`src/rtl/fifo_arb_pkg.sv`:
```
// rtl/fifo_arb_pkg.sv - shared types and defaults for the FIFO write arbiter
package fifo_arb_pkg;

  typedef enum logic [1:0] {
    ST_IDLE  = 2'd0,
    ST_GRANT = 2'd1,
    ST_XFER  = 2'd2
  } arb_state_e;

  localparam int DATA_W_DEF    = 8;
  localparam int NUM_REQ_DEF   = 4;
  localparam int BURST_MAX_DEF = 4;
  localparam int BURST_CNT_W   = 4;

  // Index width for a requester vector; never below one bit.
  function automatic int idx_width(input int n);
    return (n > 1) ? $clog2(n) : 1;
  endfunction

endpackage

```
`src/rtl/rr_priority_pick.sv`:
```
// rtl/rr_priority_pick.sv - round-robin pick: first set req bit after last_ptr
module rr_priority_pick
  import fifo_arb_pkg::*;
#(
  parameter int NUM_REQ = NUM_REQ_DEF,
  parameter int IDX_W   = idx_width(NUM_REQ)
) (
  input  logic [NUM_REQ-1:0] req,
  input  logic [IDX_W-1:0]   last_ptr,
  output logic [NUM_REQ-1:0] winner,
  output logic [IDX_W-1:0]   winner_idx,
  output logic               found
);

  always_comb begin
    int j;
    j          = 0;
    winner     = '0;
    winner_idx = '0;
    found      = 1'b0;
    // Scan last_ptr+1 .. last_ptr+NUM_REQ so the previous owner is considered last.
    for (int k = 1; k <= NUM_REQ; k++) begin
      j = int'(last_ptr) + k;
      if (j >= NUM_REQ) j = j - NUM_REQ;
      if (!found && req[j]) begin
        found      = 1'b1;
        winner[j]  = 1'b1;
        winner_idx = IDX_W'(j);
      end
    end
  end

endmodule

```
`src/rtl/fifo_wr_arbiter.sv`:
```
// rtl/fifo_wr_arbiter.sv - round-robin burst arbiter in front of a FIFO write port
// Optional statistics counters (wr_count, stall_count) under FIFO_WR_ARB_STATS_EN.
module fifo_wr_arbiter
  import fifo_arb_pkg::*;
#(
  parameter int NUM_REQ   = NUM_REQ_DEF,
  parameter int DATA_W    = DATA_W_DEF,
  parameter int BURST_MAX = BURST_MAX_DEF
) (
  input  logic                      clk_in,
  input  logic                      reset,
  input  logic                      flush,
  input  logic [NUM_REQ-1:0]        req,
  input  logic [NUM_REQ*DATA_W-1:0] req_data,
  input  logic                      fifo_full,
  output logic                      insert,
  output logic [DATA_W-1:0]         data_in,
  output logic [NUM_REQ-1:0]        ack,
  output logic [NUM_REQ-1:0]        grant,
  output logic                      busy
`ifdef FIFO_WR_ARB_STATS_EN
  ,
  output logic [15:0]               wr_count,
  output logic [15:0]               stall_count
`endif
);

  localparam int IDX_W = idx_width(NUM_REQ);
  localparam logic [BURST_CNT_W-1:0] BURST_LAST = BURST_CNT_W'(BURST_MAX - 1);
  localparam logic [IDX_W-1:0] PTR_RESET = IDX_W'(NUM_REQ - 1);

  arb_state_e             state_q, state_d;
  logic [NUM_REQ-1:0]     grant_q, grant_d;
  logic [IDX_W-1:0]       owner_q, owner_d;
  logic [IDX_W-1:0]       last_ptr_q, last_ptr_d;
  logic [BURST_CNT_W-1:0] burst_cnt_q, burst_cnt_d;

  logic [NUM_REQ-1:0]     pick_onehot;
  logic [IDX_W-1:0]       pick_idx;
  logic                   pick_found;
  logic                   owner_req;
  logic [DATA_W-1:0]      owner_data;

  rr_priority_pick #(
    .NUM_REQ (NUM_REQ),
    .IDX_W   (IDX_W)
  ) u_pick (
    .req        (req),
    .last_ptr   (last_ptr_q),
    .winner     (pick_onehot),
    .winner_idx (pick_idx),
    .found      (pick_found)
  );

  assign owner_req  = req[owner_q];
  assign owner_data = req_data[owner_q*DATA_W +: DATA_W];
  assign grant      = grant_q;

  always_ff @(posedge clk_in) begin
    if (!reset) begin
      state_q     <= ST_IDLE;
      grant_q     <= '0;
      owner_q     <= '0;
      last_ptr_q  <= PTR_RESET;
      burst_cnt_q <= '0;
    end else begin
      state_q     <= state_d;
      grant_q     <= grant_d;
      owner_q     <= owner_d;
      last_ptr_q  <= last_ptr_d;
      burst_cnt_q <= burst_cnt_d;
    end
  end

  always_comb begin
    state_d     = state_q;
    grant_d     = grant_q;
    owner_d     = owner_q;
    last_ptr_d  = last_ptr_q;
    burst_cnt_d = burst_cnt_q;
    insert      = 1'b0;
    ack         = '0;
    data_in     = '0;
    busy        = (state_q != ST_IDLE);

    case (state_q)
      ST_IDLE: begin
        if (pick_found) begin
          grant_d = pick_onehot;
          owner_d = pick_idx;
          state_d = ST_GRANT;
        end
      end
      ST_GRANT: begin
        if (owner_req) begin
          state_d = ST_XFER;
        end else begin
          state_d = ST_IDLE;
          grant_d = '0;
        end
      end
      ST_XFER: begin
        // No write in a reset or flush cycle, nor once the owner has let go.
        insert = owner_req & ~fifo_full & ~flush & reset;
        if (insert) begin
          ack         = grant_q;
          data_in     = owner_data;
          burst_cnt_d = burst_cnt_q + 1'b1;
        end
        if (!owner_req || (insert && (burst_cnt_q == BURST_LAST))) begin
          state_d     = ST_IDLE;
          grant_d     = '0;
          burst_cnt_d = '0;
          last_ptr_d  = owner_q;
        end
      end
      default: begin
        state_d     = ST_IDLE;
        grant_d     = '0;
        burst_cnt_d = '0;
      end
    endcase

    if (flush) begin
      state_d     = ST_IDLE;
      grant_d     = '0;
      burst_cnt_d = '0;
      last_ptr_d  = last_ptr_q;
    end
  end

`ifdef FIFO_WR_ARB_STATS_EN
  logic stall_now;
  assign stall_now = (state_q == ST_XFER) && owner_req && fifo_full;

  always_ff @(posedge clk_in) begin
    if (!reset || flush) begin
      wr_count    <= '0;
      stall_count <= '0;
    end else begin
      if (insert)    wr_count    <= wr_count + 16'd1;
      if (stall_now) stall_count <= stall_count + 16'd1;
    end
  end
`endif

endmodule

```
`config.mk`:
```
export PLATFORM = asap7
export DESIGN_NAME = fifo_wr_arbiter
export DESIGN_NICKNAME = d
export VERILOG_FILES = /design/src/rtl/fifo_arb_pkg.sv /design/src/rtl/rr_priority_pick.sv /design/src/rtl/fifo_wr_arbiter.sv
export SDC_FILE = /design/constraint.sdc
export NUM_CORES = 1
export LEC_CHECK = 0
export BUFFER_PORTS_ARGS = -buffer_cell BUFx4_ASAP7_75t_R
export CORE_AREA = 1 1 7.6 7.8
export CORNER = TC
export CTS_CLUSTER_SIZE = 16
export DETAILED_ROUTE_END_ITERATION = 6
export DIE_AREA = 0 0 8.6 8.8
export PLACE_DENSITY_LB_ADDON = 0.25
export SLEW_MARGIN = 5
export SYNTH_ARGS = -nofsm -noshare
export SYNTH_HDL_FRONTEND = slang
export SYNTH_HIERARCHICAL = 1
export SYNTH_MINIMUM_KEEP_SIZE = 0
export SYNTH_SLANG_ARGS = --single-unit
export TNS_END_PERCENT = 1
```
`constraint.sdc`:
```
# times in ps, capacitances in fF
create_clock -name clk_in -period 300 [get_ports clk_in]
set_input_delay 15 -clock clk_in [delete_from_list [all_inputs] [get_ports clk_in]]
set_output_delay 15 -clock clk_in [all_outputs]
set_load 3 [all_outputs]
```
# [After elaboration in Yosys (flattened, before gate mapping)]
# Index checks and enable logic that the tools add are counted.
[totals] out_inout_bits=18 reg_bits=14
[classes] n_bitwise=10 shift=1 n_reduce_logical=22 n_lt_le_gt_ge=13 add_sub_neg=9 n_eq_ne=7 muxes=54
[ops] cell="32-bit by 1-bit greater-or-equal comparator with 1-bit output, second input constant" n=4
[ops] cell="32-bit by 4-bit greater-or-equal comparator with 1-bit output, second input constant" n=4
[ops] cell="32-bit by 4-bit < comparator with 1-bit output, second input constant" n=4
[ops] cell="32-bit 2-to-1 mux" n=4
[ops] cell="32-bit by 4-bit subtractor with 32-bit output, second input constant" n=4
[ops] cell="4-bit 2-to-1 mux" n=11
[ops] cell="32-bit by 6-bit variable part select with 8-bit output" n=1
[ops] cell="1-bit 2-to-1 mux" n=18
[ops] cell="8-bit 2-to-1 mux" n=2
[ops] cell="2-bit 2-to-1 mux" n=7
[ops] cell="4-bit bitwise OR" n=3
[ops] cell="4-bit case mux with 3 select lines" n=1
[ops] cell="1-bit binary-select mux with 2-bit select" n=5
[ops] cell="1-bit demux with 2-bit select" n=4
[ops] cell="1-bit logical AND" n=8
[ops] cell="4-bit case mux with 2 select lines" n=1
[ops] cell="2-bit by 2-bit adder with 3-bit output, second input constant" n=2
[ops] cell="2-bit != test, second input constant" n=3
[ops] cell="2-bit case mux with 3 select lines" n=1
[ops] cell="2-bit AND reduction" n=3
[ops] cell="3-bit AND reduction" n=2
[ops] cell="2-bit by 3-bit adder with 4-bit output, second input constant" n=1
[ops] cell="4-bit by 1-bit adder with 4-bit output, second input constant" n=1
[ops] cell="4-bit by 2-bit == test with 1-bit output, second input constant" n=1
[ops] cell="12 further kinds" n=21

# [Longest topological paths before layout]
# Gate-level depths: netlist of the first run.
[logic_depth] word_depth=18 ltp_mapped=7 ltp_nobuf=6

# [Cells and area by module]
# The synthesis of the first run kept the hierarchy.
[by_module_without_submodules] module="fifo_wr_arbiter" area_per_inst_um2=17.802 cells_each=165 instances=1 seq_area_each_um2=4.082
[by_module_without_submodules] module="rr_priority_pick" area_per_inst_um2=3.208 cells_each=32 instances=1 seq_area_each_um2=0.000

# [Worst setup path before layout of the first run]
# Ideal clock, no wire load.
[synth_path] path_kind="reg-to-reg" start="reg owner_q[1]" end="reg burst_cnt_q[2]" path_buffers=2 setup_time_ps=20.7 arrival_time_ps=271.6 required_time_ps=279.3 setup_slack_ps=7.7 stages_incl_launch_ff=8 path_cell_list="DFFHQNx1 -> BUFx12f -> INVx8 -> AOI211x1 -> OR4x1 -> BUFx6f -> OR5x1 -> AOI21x1"
[synth_via] elab_chain_cells=9 elab_cells_between_ends=12
[synth_lines] element="start, declared" line="fifo_wr_arbiter.sv:34" source="logic [IDX_W-1:0] owner_q, owner_d;"
[synth_lines] element="start signal, assigned" line="fifo_wr_arbiter.sv:69" source="owner_q <= owner_d;"
[synth_lines] element="1-bit binary-select mux with 2-bit select *" line="fifo_wr_arbiter.sv:55" source="assign owner_req = req[owner_q];"
[synth_lines] element="1-bit 2-to-1 mux (implied by the code) *" line="fifo_wr_arbiter.sv:55"
[synth_lines] element="1-bit AND (3 in a row)" line="fifo_wr_arbiter.sv:104" source="insert = owner_req & ~fifo_full & ~flush & reset;"
[synth_lines] element="1-bit logical AND" line="fifo_wr_arbiter.sv:110" source="if (!owner_req || (insert && (burst_cnt_q == BURST_LAST))) begin"
[synth_lines] element="1-bit logical OR" line="fifo_wr_arbiter.sv:110"
[synth_lines] element="4-bit 2-to-1 mux or 3-bit != test (tied branches)"
[synth_lines] element="4-bit case mux with 2 select lines or 2-bit AND reduction (tied branches)"
[synth_lines] element="end signal, assigned" line="fifo_wr_arbiter.sv:71" source="burst_cnt_q <= burst_cnt_d;"
[synth_lines] element="end, declared" line="fifo_wr_arbiter.sv:36" source="logic [BURST_CNT_W-1:0] burst_cnt_q, burst_cnt_d;"
# Every way passes the cells marked *; elsewhere a longest branch is shown, timed or not. The select of a mux whose other input is x is not followed.
# A chain may end at the register's enable or synchronous reset.

# [Worst setup path in the final report of the first run]
[layout_path] start="reg owner_q[1]" end="out data_in[2]"
[layout_via] elab_chain_cells=7 elab_cells_between_ends=8
[layout_lines] element="1-bit binary-select mux with 2-bit select" line="fifo_wr_arbiter.sv:55"
[layout_lines] element="1-bit 2-to-1 mux (implied by the code)" line="fifo_wr_arbiter.sv:55"
[layout_lines] element="1-bit AND (3 in a row)" line="fifo_wr_arbiter.sv:104"
[layout_lines] element="8-bit 2-to-1 mux *" line="fifo_wr_arbiter.sv:105" source="if (insert) begin"
[layout_lines] element="8-bit 2-to-1 mux *" line="fifo_wr_arbiter.sv:86" source="case (state_q)"
[layout_lines] element="end, declared" line="fifo_wr_arbiter.sv:17" source="output logic [DATA_W-1:0] data_in,"
# Marked as above.

==> results.json, run 1 <==
{
  "stdcell_area_um2": 29.2,
  "die_w_um": 8.60,
  "die-area_um2": 75.7,
  "power.internal_mw": 0.111,
  "p_comb_frac": 0.413,
  "avgSynthCellArea_um2": 0.107,
  "use_m4": 0.0273,
  "cp_max_fo": 7,
  "synth.distinct_cells": 27,
  "clkTransAtPathRegs_ps": 26,
  "finalCritPeriodShare": 1.03,
  "setup-tns-final_ps": -56.2,
  "num_vias": 1929,
  "async_flop_share": 0,
  "synth-seq-cells": 14,
  "synth_top_area_share": 0.194,
  "finalMaxSlewViolations": 0,
  "dp_hpwl_um": 374,
  "synth_area_leader_cell": "DFFHQNx1",
  "ys.flop_type": "DFFHQNx1",
  "globalplace.congestion": 0.517,
  "switchingPower_mw": 0.0484,
  "seq_area_frac_synth": 0.194,
  "cts.sinks": 14,
  "worst-setup-path-type": "register to output port",
  "m2_usage": 0.170,
  "root_buffer": "BUFx2",
  "crit_path_frequent_cell": "OA211x2",
  "skew_ps": 2.96,
  "drt-total-wl_um": 478,
  "synth_compound_area_frac": 0.360,
  "start_kind": "register",
  "swShare": 0.304,
  "power_frac_seq": 0.369,
  "core-area_um2": 42.3,
  "slowest_delay_ps": 62,
  "ir_drop_uv": 1470,
  "synth_xor_area_frac": 0,
  "rsz0062_at_grt": "yes",
  "cts-htree-levels": 1,
  "netlist_instances": 197,
  "reg2regPathDepth": 7,
  "power.leakage_nw": 29.9,
  "grt_pass1_wl_um": 759,
  "critical_path_depth": 7,
  "drt-initial-drc-count": 71,
  "cts_max_path_buffers": 2,
  "viasPerCell": 6.26,
  "violations": "setup timing",
  "clk_latency_ps": 43,
  "cts_made_buffers": 3,
  "track_usage": 0.0761,
  "syn_nets": 237,
  "cp-end-kind": "output port",
  "final_layout_size_suffix_gt1_frac": 0.519,
  "clock.fmax_mhz": 3250,
  "slew_headroom": 0.710,
  "hold_violations": 0,
  "synth_comb_area_leader": "compound AO/OA/AOI/OAI gates",
  "status": "finished with violations",
  "antennaDiodeCount": 0,
  "cp_top_family": "simple AND/OR/NAND/NOR gates",
  "wl_per_cell_um": 1.55,
  "firstDrtPassIters": 4,
  "path_buf_inv": 2,
  "setup_violations": 8,
  "die_h_um": 8.80,
  "synth_simple_gate_area_frac": 0.294,
  "yosys.area_share.adder": 0,
  "drv_cap": 0,
  "min_path_type": "input pin to register",
  "grt_pass1_vias": 1760,
  "grt_max_degree": 25,
  "ios": 58,
  "postRouteAntennaNets": 0,
  "power_density_nw_per_um2": 5450,
  "area_growth_pct": 38.8,
  "netlist_area_um2": 21.0,
  "synth_common_cells": "INVx1 (38), OA211x2 (27), AND2x2 (18), NAND2x1 (18), AO21x1 (16)",
  "path_cells": "BUFx3, NAND2x1, OA211x2, OR3x2, NOR2x2, OA211x2, BUFx6f",
  "period_needed_ps": 308,
  "yosysMostFrequentCell": "INVx1",
  "overflow": 0,
  "cpMaxStageDelayCell": "DFFHQNx1",
  "arrival_ps": 293,
  "grt-busiest-layer": "M2",
  "synthTopCellsByArea": "DFFHQNx1 (19%), OA211x2 (15%), INVx1 (7.9%)",
  "critPathRequiredTime_ps": 285,
  "yosysWarnings": 33,
  "r2r_slack_ps": 10,
  "cts_tree": "built",
  "fin_nets": 301,
  "use_m3": 0.144,
  "whs_path_depth": 3,
  "rows": 24,
  "place.port_buffers": 57,
  "clockPowerShare": 0.218,
  "drcViolationCount": 0,
  "total_power_mw": 0.159,
  "placed_area_um2": 27.6,
  "initial_core_util": 0.496,
  "fin_ws_ps": -7.93,
  "tightest_slew_ps": 92.7
}
flip-flops by register name, indices dropped and copies added (netlist names):
signal / flops
burst_cnt_q: 4
grant: 4
last_ptr_q: 2
owner_q: 2
state_q: 2
routing by layer:
metal | wire length [µm] | up-vias
M2 | 193 | 988
M1 | - | 796
M7 | 0 | -
M4 | 39 | 30
M5 | 27 | 0
M3 | 217 | 115
M6 | 0 | 0
cells by family (layout without fill, tap and decap cells):
family | count (synthesis) | count (layout)
AND/OR/NAND/NOR | 67 | 68
buffers and inverters | 52 | 114
AO/OA/AOI/OAI | 64 | 64
flip-flops | 14 | 14
cells in the final DEF, fill, tap and decap left out, types with 6 or more instances in the layout:
cell,synthesis,layout
AND2x2,18,18
BUFx4,0,45
BUFx6f,3,12
DFFHQNx1,14,14
AO21x1,16,16
INVx1,38,38
NOR2x1,8,7
OR3x1,7,6
AOI21x1,6,6
OA211x2,27,27
NAND2x1,18,18
BUFx3,2,11
cell type report:
type	count	area [µm²]
inverter	40	1.87
fill	237	13.2
clock buffer	4	0.335
tap	48	1.40
multi-input combinational	132	14.0
timing repair buffer	70	7.49
sequential	14	4.08
path summary, 6_finish.rpt:
check / to / start
worst max-delay path: data_in[2] / owner_q[1]
worst min-delay path: last_ptr_q[1] / reset
worst max register to register: burst_cnt_q[2] / owner_q[1]
worst min register to register: grant[2] / grant[2]
power groups by stage:
stage / clock (mW) / sequential [mW] / combinational, mW
floorplan: 0 / 0.0605 / 0.0441
global placement: 0 / 0.0610 / 0.0622
detailed placement: 0 / 0.0610 / 0.0623
CTS: 0.0348 / 0.0587 / 0.0642
global route: 0.0362 / 0.0588 / 0.0684
finish: 0.0346 / 0.0587 / 0.0657
metrics by stage:
| stage | setup WS (ps) | instances | hold slack [ps] | utilization |
|---|---|---|---|---|
| detailed placement | 4.71 | 298 | 42.1 | 0.652 |
| global route | -16.5 | 308 | 6.60 | 0.689 |
| finish | -7.93 | 308 | 7.25 | 0.689 |
| global placement | 12.6 | 298 | 42.1 | 0.652 |
| floorplan | 7.72 | 197 | 33.3 | - |
| CTS | -23.3 | 306 | 6.53 | 0.675 |
repair_timing:
action,4_1_cts,5_1_grt
endpoints found under the setup margin,13,18
pin swaps,8,10
hold buffers,1,0
gates resized for setup,11,18
hold endpoints to repair,2,0
setup buffers,2,2
cloned,1,0
worst min-delay path, stage by stage:
cell	delay, ps
BUFx2	13
BUFx4	29
OAI21x1	9
Power figures use the tool's default switching activity.
==> inputs of run 2 (changes only) <==
- CORE_AREA: 1 1 7.6 7.8 -> 1 1 7.5 7.7
- DIE_AREA: 0 0 8.6 8.8 -> 0 0 8.5 8.7
- SYNTH_HIERARCHICAL: 1 -> unset
- SYNTH_MINIMUM_KEEP_SIZE: 0 -> unset
==> run 2 against run 1 <==
The flow still finishes with violations (setup timing). Non-clock buffer count unchanged. Clock skew fell by 0.099 ps. Wire length is 5.0% higher. Global-route usage rose by 1.2 points. Clock power rose by 3%. Register-to-register slack gained 36 ps. Sequential power up 0.7%. Area after synthesis decreased by 1.1%. Final cell count decreased by 2.9%. Synthesized cell count decreased by 6.6%. Largest power group unchanged.
==> results.json, run 2 <==
{
  "root_buffer": "BUFx2",
  "yosysMostFrequentCell": "AO21x1",
  "power.leakage_nw": 30.6,
  "path_cells": "NAND2x1, OA211x2, NOR2x2, AND4x2, OA211x2, BUFx4f",
  "synthTopCellsByArea": "DFFHQNx1 (20%), AO21x1 (12%), AND2x2 (12%)",
  "reg2regPathDepth": 6,
  "r2r_slack_ps": 46,
  "drt-total-wl_um": 502,
  "clockPowerShare": 0.214,
  "syn_nets": 224,
  "clock.fmax_mhz": 3310,
  "initial_core_util": 0.499,
  "whs_path_depth": 3,
  "path_buf_inv": 1,
  "cts_max_path_buffers": 2,
  "final_common_cell": "BUFx4",
  "drt-initial-drc-count": 20,
  "synth-seq-cells": 14,
  "min_path_type": "input pin to register",
  "tightest_slew_ps": 59.1,
  "grt_pass1_wl_um": 828,
  "layout_common_cells": "BUFx4 (45), AO21x1 (29), AND2x2 (28), INVx1 (18), OA211x2 (14)",
  "cts_tree": "built",
  "setup-tns-final_ps": -9.39,
  "rows": 24,
  "hold_violations": 0,
  "die_h_um": 8.70,
  "overflow": 0,
  "track_usage": 0.0885,
  "swShare": 0.305,
  "yosysWarnings": 1,
  "viasPerCell": 6.41,
  "crit_path_frequent_cell": "OA211x2",
  "min-delay-start": "reset",
  "nFillCells": 225,
  "globalplace.congestion": 0.518,
  "netlist_instances": 184,
  "wl_per_cell_um": 1.68,
  "use_m3": 0.178,
  "ios": 58,
  "period_needed_ps": 302,
  "finalMaxSlewViolations": 0,
  "grt-busiest-layer": "M3",
  "cp_max_fo": 7,
  "cts_made_buffers": 3,
  "async_flop_share": 0,
  "stdcell_area_um2": 29.1,
  "placed_area_um2": 27.6,
  "power.internal_mw": 0.116,
  "whs_ps": 7.27,
  "fin_nets": 292,
  "holdPathEnd": "last_ptr_q[1]",
  "postRouteAntennaNets": 0,
  "p_comb_frac": 0.431,
  "skew_ps": 2.86,
  "pre_cts_ws_ps": 26.7,
  "synth_area_leader_cell": "DFFHQNx1",
  "synth_top_area_share": 0.196,
  "cp_top_family": "flip-flops",
  "core-area_um2": 41.6,
  "rsz0062_at_grt": "yes",
  "status": "finished with violations",
  "worst-setup-path-type": "register to output port",
  "cpMaxStageDelayCell": "DFFHQNx2",
  "grt_max_degree": 18,
  "ir_drop_uv": 1770,
  "slew_headroom": 0.815,
  "cp-end-kind": "output port",
  "area_growth_pct": 39.9,
  "use_m4": 0.0315,
  "cts.sinks": 14,
  "seq_area_frac_synth": 0.196,
  "switchingPower_mw": 0.0507,
  "setup_violations": 8,
  "antennaDiodeCount": 0,
  "synth.distinct_cells": 35,
  "worstReg2RegEnd": "burst_cnt_q[3]",
  "dp_hpwl_um": 389,
  "fin_ws_ps": -1.73,
  "m2_usage": 0.176,
  "slowest_delay_ps": 78,
  "reg2reg_from": "owner_q[0]",
  "grt_pass1_vias": 1860,
  "cts-htree-levels": 1,
  "violations": "setup timing",
  "finalCritPeriodShare": 1.01,
  "power_frac_seq": 0.356,
  "ys.flop_type": "DFFHQNx1",
  "synth_common_cells": "AO21x1 (29), AND2x2 (28), INVx1 (18)",
  "power_density_nw_per_um2": 5720,
  "netlist_area_um2": 20.8,
  "clk_latency_ps": 43,
  "drv_cap": 0,
  "critPathRequiredTime_ps": 285,
  "arrival_ps": 287,
  "start_kind": "register",
  "die-area_um2": 74.0,
  "final_layout_size_suffix_gt1_frac": 0.590,
  "avgSynthCellArea_um2": 0.113,
  "drcViolationCount": 0,
  "final_util": 0.698,
  "num_vias": 1918,
  "die_w_um": 8.50,
  "place.port_buffers": 57,
  "firstDrtPassIters": 2,
  "clkTransAtPathRegs_ps": 27
}
==> run 2: how the worst max path moves through the flow <==
stage	start	endpoint	depth (start not counted)
floorplan	owner_q[0]	data_in[0]	6
global placement	owner_q[0]	data_in[1]	6
detailed placement	owner_q[0]	data_in[1]	6
CTS	owner_q[0]	data_in[5]	6
global route	owner_q[0]	data_in[5]	6
finish	owner_q[0]	data_in[1]	6
==> run 2: power groups by stage <==
stage,clock (mW),sequential [mW],combinational (mW)
final,0.0355,0.0591,0.0716
after detailed placement,0,0.0613,0.0652
after global routing,0.0378,0.0593,0.0747
after floorplan,0,0.0608,0.0475
after CTS,0.0357,0.0591,0.0715
after global placement,0,0.0613,0.0650
==> run 2: cell families (layout without fill, tap and decap cells) <==
kind of cell,after synthesis,count (layout),share of synthesized area
compound gates,70,70,0.392
simple gates,70,71,0.316
flops,14,14,0.196
xor+xnor,1,1,0.00772
buf+inv,29,95,0.0884
==> run 2: final cells by class <==
| type | count | area [µm²] | share of cell area |
|---|---|---|---|
| clock buffers | 4 | 0.335 | 0.0115 |
| multi-input cells | 142 | 15.0 | 0.515 |
| well taps | 48 | 1.40 | 0.0481 |
| inverters | 21 | 0.977 | 0.0336 |
| flip-flops and latches | 14 | 4.10 | 0.141 |
| repair buffers | 70 | 7.29 | 0.251 |
==> run 2: through the flow <==
| step | instances | total power, mW |
|---|---|---|
| final | 299 | 0.166 |
| after global routing | 299 | 0.172 |
| after CTS | 299 | 0.166 |
| after detailed placement | 286 | 0.127 |
| after global placement | 286 | 0.126 |
| after floorplan | 184 | 0.108 |
==> run 2: worst min-delay path: cells and delay by family <==
kind                   cells  cell delay, ps
buffers and inverters      2              41
AOI/OAI and AO/OA          1              10
==> run 2: timing repair <==
item                                    4_1_cts  5_1_grt
hold buffers                                  1        0
pin swaps                                     9        2
setup buffers                                 6        0
cloned                                        2        0
gates resized for setup                      20        1
endpoints found under the setup margin       13       12
endpoints found under the hold margin         2        0
==> run 2: layer usage <==
layer  up-vias  routed length, µm
M7           -                  0
M6           0                  0
M5           0                 46
M4          55                 37
M3         114                251
M2         967                167
M1         782                  -
==> inputs of run 3 (changes only) <==
- clock period: 300 -> 310 ps (I/O delays scaled with it)
==> run 3 against run 2 <==
The flow now finishes without violations. Sequential share of layout area up 0.22 points. Combinational power fell by 6.3%. Count of clock-buffer cells in the layout shrank 1. Non-clock buffer count decreased by 4. Clock power is 24% lower. Die area did not move. Sequential power is 3% lower. Total power shrank 8.9%. Critical path depth stayed put. Worst setup slack improved by 7.7 ps. Worst hold slack better by 2.3 ps. Critical endpoint is now data_in[7]. Largest cell class unchanged.
==> results.json, run 3 (same netlist as run 2, synthesis figures left out) <==
{
  "ios": 58,
  "core-area_um2": 41.6,
  "track_usage": 0.0844,
  "rows": 24,
  "crit_start": "owner_q[0]",
  "drt-initial-drc-count": 16,
  "setup_violations": 0,
  "clk_latency_ps": 42,
  "power_density_nw_per_um2": 5290,
  "final_util": 0.687,
  "min-delay-start": "reset",
  "cp-end-kind": "output port",
  "min_path_type": "input pin to register",
  "antennaDiodeCount": 0,
  "die_w_um": 8.50,
  "dp_hpwl_um": 404,
  "worst-setup-path-type": "register to output port",
  "ir_drop_uv": 1370,
  "rsz0062_at_grt": "yes",
  "place.port_buffers": 57,
  "critPathRequiredTime_ps": 295,
  "cp_max_fo": 8,
  "cts.sinks": 14,
  "start_kind": "register",
  "die-area_um2": 74.0,
  "drt-total-wl_um": 489,
  "power.leakage_nw": 30.0,
  "wl_per_cell_um": 1.66,
  "cts-htree-levels": 1,
  "overflow": 0,
  "root_buffer": "BUFx2",
  "finalCritPeriodShare": 0.981,
  "grt_max_degree": 18,
  "fin_ws_ps": 5.94,
  "pre_cts_ws_ps": 33.1,
  "clkTransAtPathRegs_ps": 26,
  "drv_cap": 0,
  "clock.fmax_mhz": 3290,
  "firstDrtPassIters": 2,
  "postRouteAntennaNets": 0,
  "reg2reg_from": "owner_q[0]",
  "num_vias": 1879,
  "drcViolationCount": 0,
  "period_needed_ps": 304,
  "cts_tree": "built",
  "initial_core_util": 0.499,
  "arrival_ps": 289,
  "grt_pass1_vias": 1816,
  "globalplace.congestion": 0.502,
  "skew_ps": 3.46,
  "hold_violations": 0,
  "grt_pass1_wl_um": 788,
  "whs_ps": 9.54,
  "nFillCells": 247,
  "area_growth_pct": 37.8,
  "status": "finished, final reports clean",
  "die_h_um": 8.70,
  "finalMaxSlewViolations": 0,
  "layout_common_cells": "BUFx4 (47), AO21x1 (29), AND2x2 (28), INVx1 (18), OA211x2 (14)",
  "slew_headroom": 0.809,
  "final_layout_size_suffix_gt1_frac": 0.581,
  "cts_made_buffers": 3,
  "r2r_slack_ps": 49,
  "final_common_cell": "BUFx4",
  "tightest_slew_ps": 61.1,
  "viasPerCell": 6.39,
  "fin_nets": 288,
  "cts_max_path_buffers": 2
}
run 3: changes by cell type in the layout (fill, tap and decap cells not counted), sizes merged:
| cell | change |
|---|---|
| BUF | -5 |
run 3: report_power, final:
part	switching (mW)	internal [mW]
sequential	0.00232	0.0552
combinational	0.0276	0.0394
clock	0.0169	0.0101
run 3: layout make-up:
cell class	instances	area (µm²)	area share
Clock buffer	3	0.219	0.00764
Inverter	21	0.962	0.0336
Multi-Input combinational cell	142	15.0	0.523
Sequential cell	14	4.10	0.143
Tap cell	48	1.40	0.0489
Timing Repair Buffer	66	6.97	0.244
run 3: per-layer routing:
layer  global-route usage  part of all wire  wire [µm]  vias up
M7                      0                 0          0        -
M6                      0                 0          0        0
M5                 0.0469             0.088         43        0
M4                 0.0268             0.067         33       56
M3                  0.168              0.50        244      103
M2                  0.170              0.35        169      947
M1                      -                 -          -      773
run 3: repair_timing:
action,4_1_cts,5_1_grt
endpoints found under the hold margin,2,0
endpoints found under the setup margin,12,12
gates resized for setup,5,14
hold buffers,1,0
pin swaps,2,12
cloned,1,0
setup buffers,2,1
run 3: metrics by stage:
step | TNS (ps) | instance area [µm²] | power, mW | instances
finish | 0 | 28.6 | 0.151 | 294
floorplan | 0 | 20.8 | 0.105 | 184
CTS | -2.80 | 28.3 | 0.151 | 293
global placement | 0 | 27.6 | 0.123 | 286
detailed placement | 0 | 27.6 | 0.123 | 286
global route | -4.72 | 28.6 | 0.156 | 294
run 3: path summary, 6_finish.rpt:
check | to | cells after the start
worst max-delay path | data_in[7] | 6
worst min register to register | grant[1] | 1
worst max register to register | burst_cnt_q[3] | 6
worst min-delay path | last_ptr_q[1] | 3
run 3: critical path, cell delays in order (launching register included):
cell      delay (ps)
DFFHQNx2          80
NAND2x1           13
OA211x2           42
NOR2x2            14
AND4x2            44
OA211x2           33
BUFx6f            18
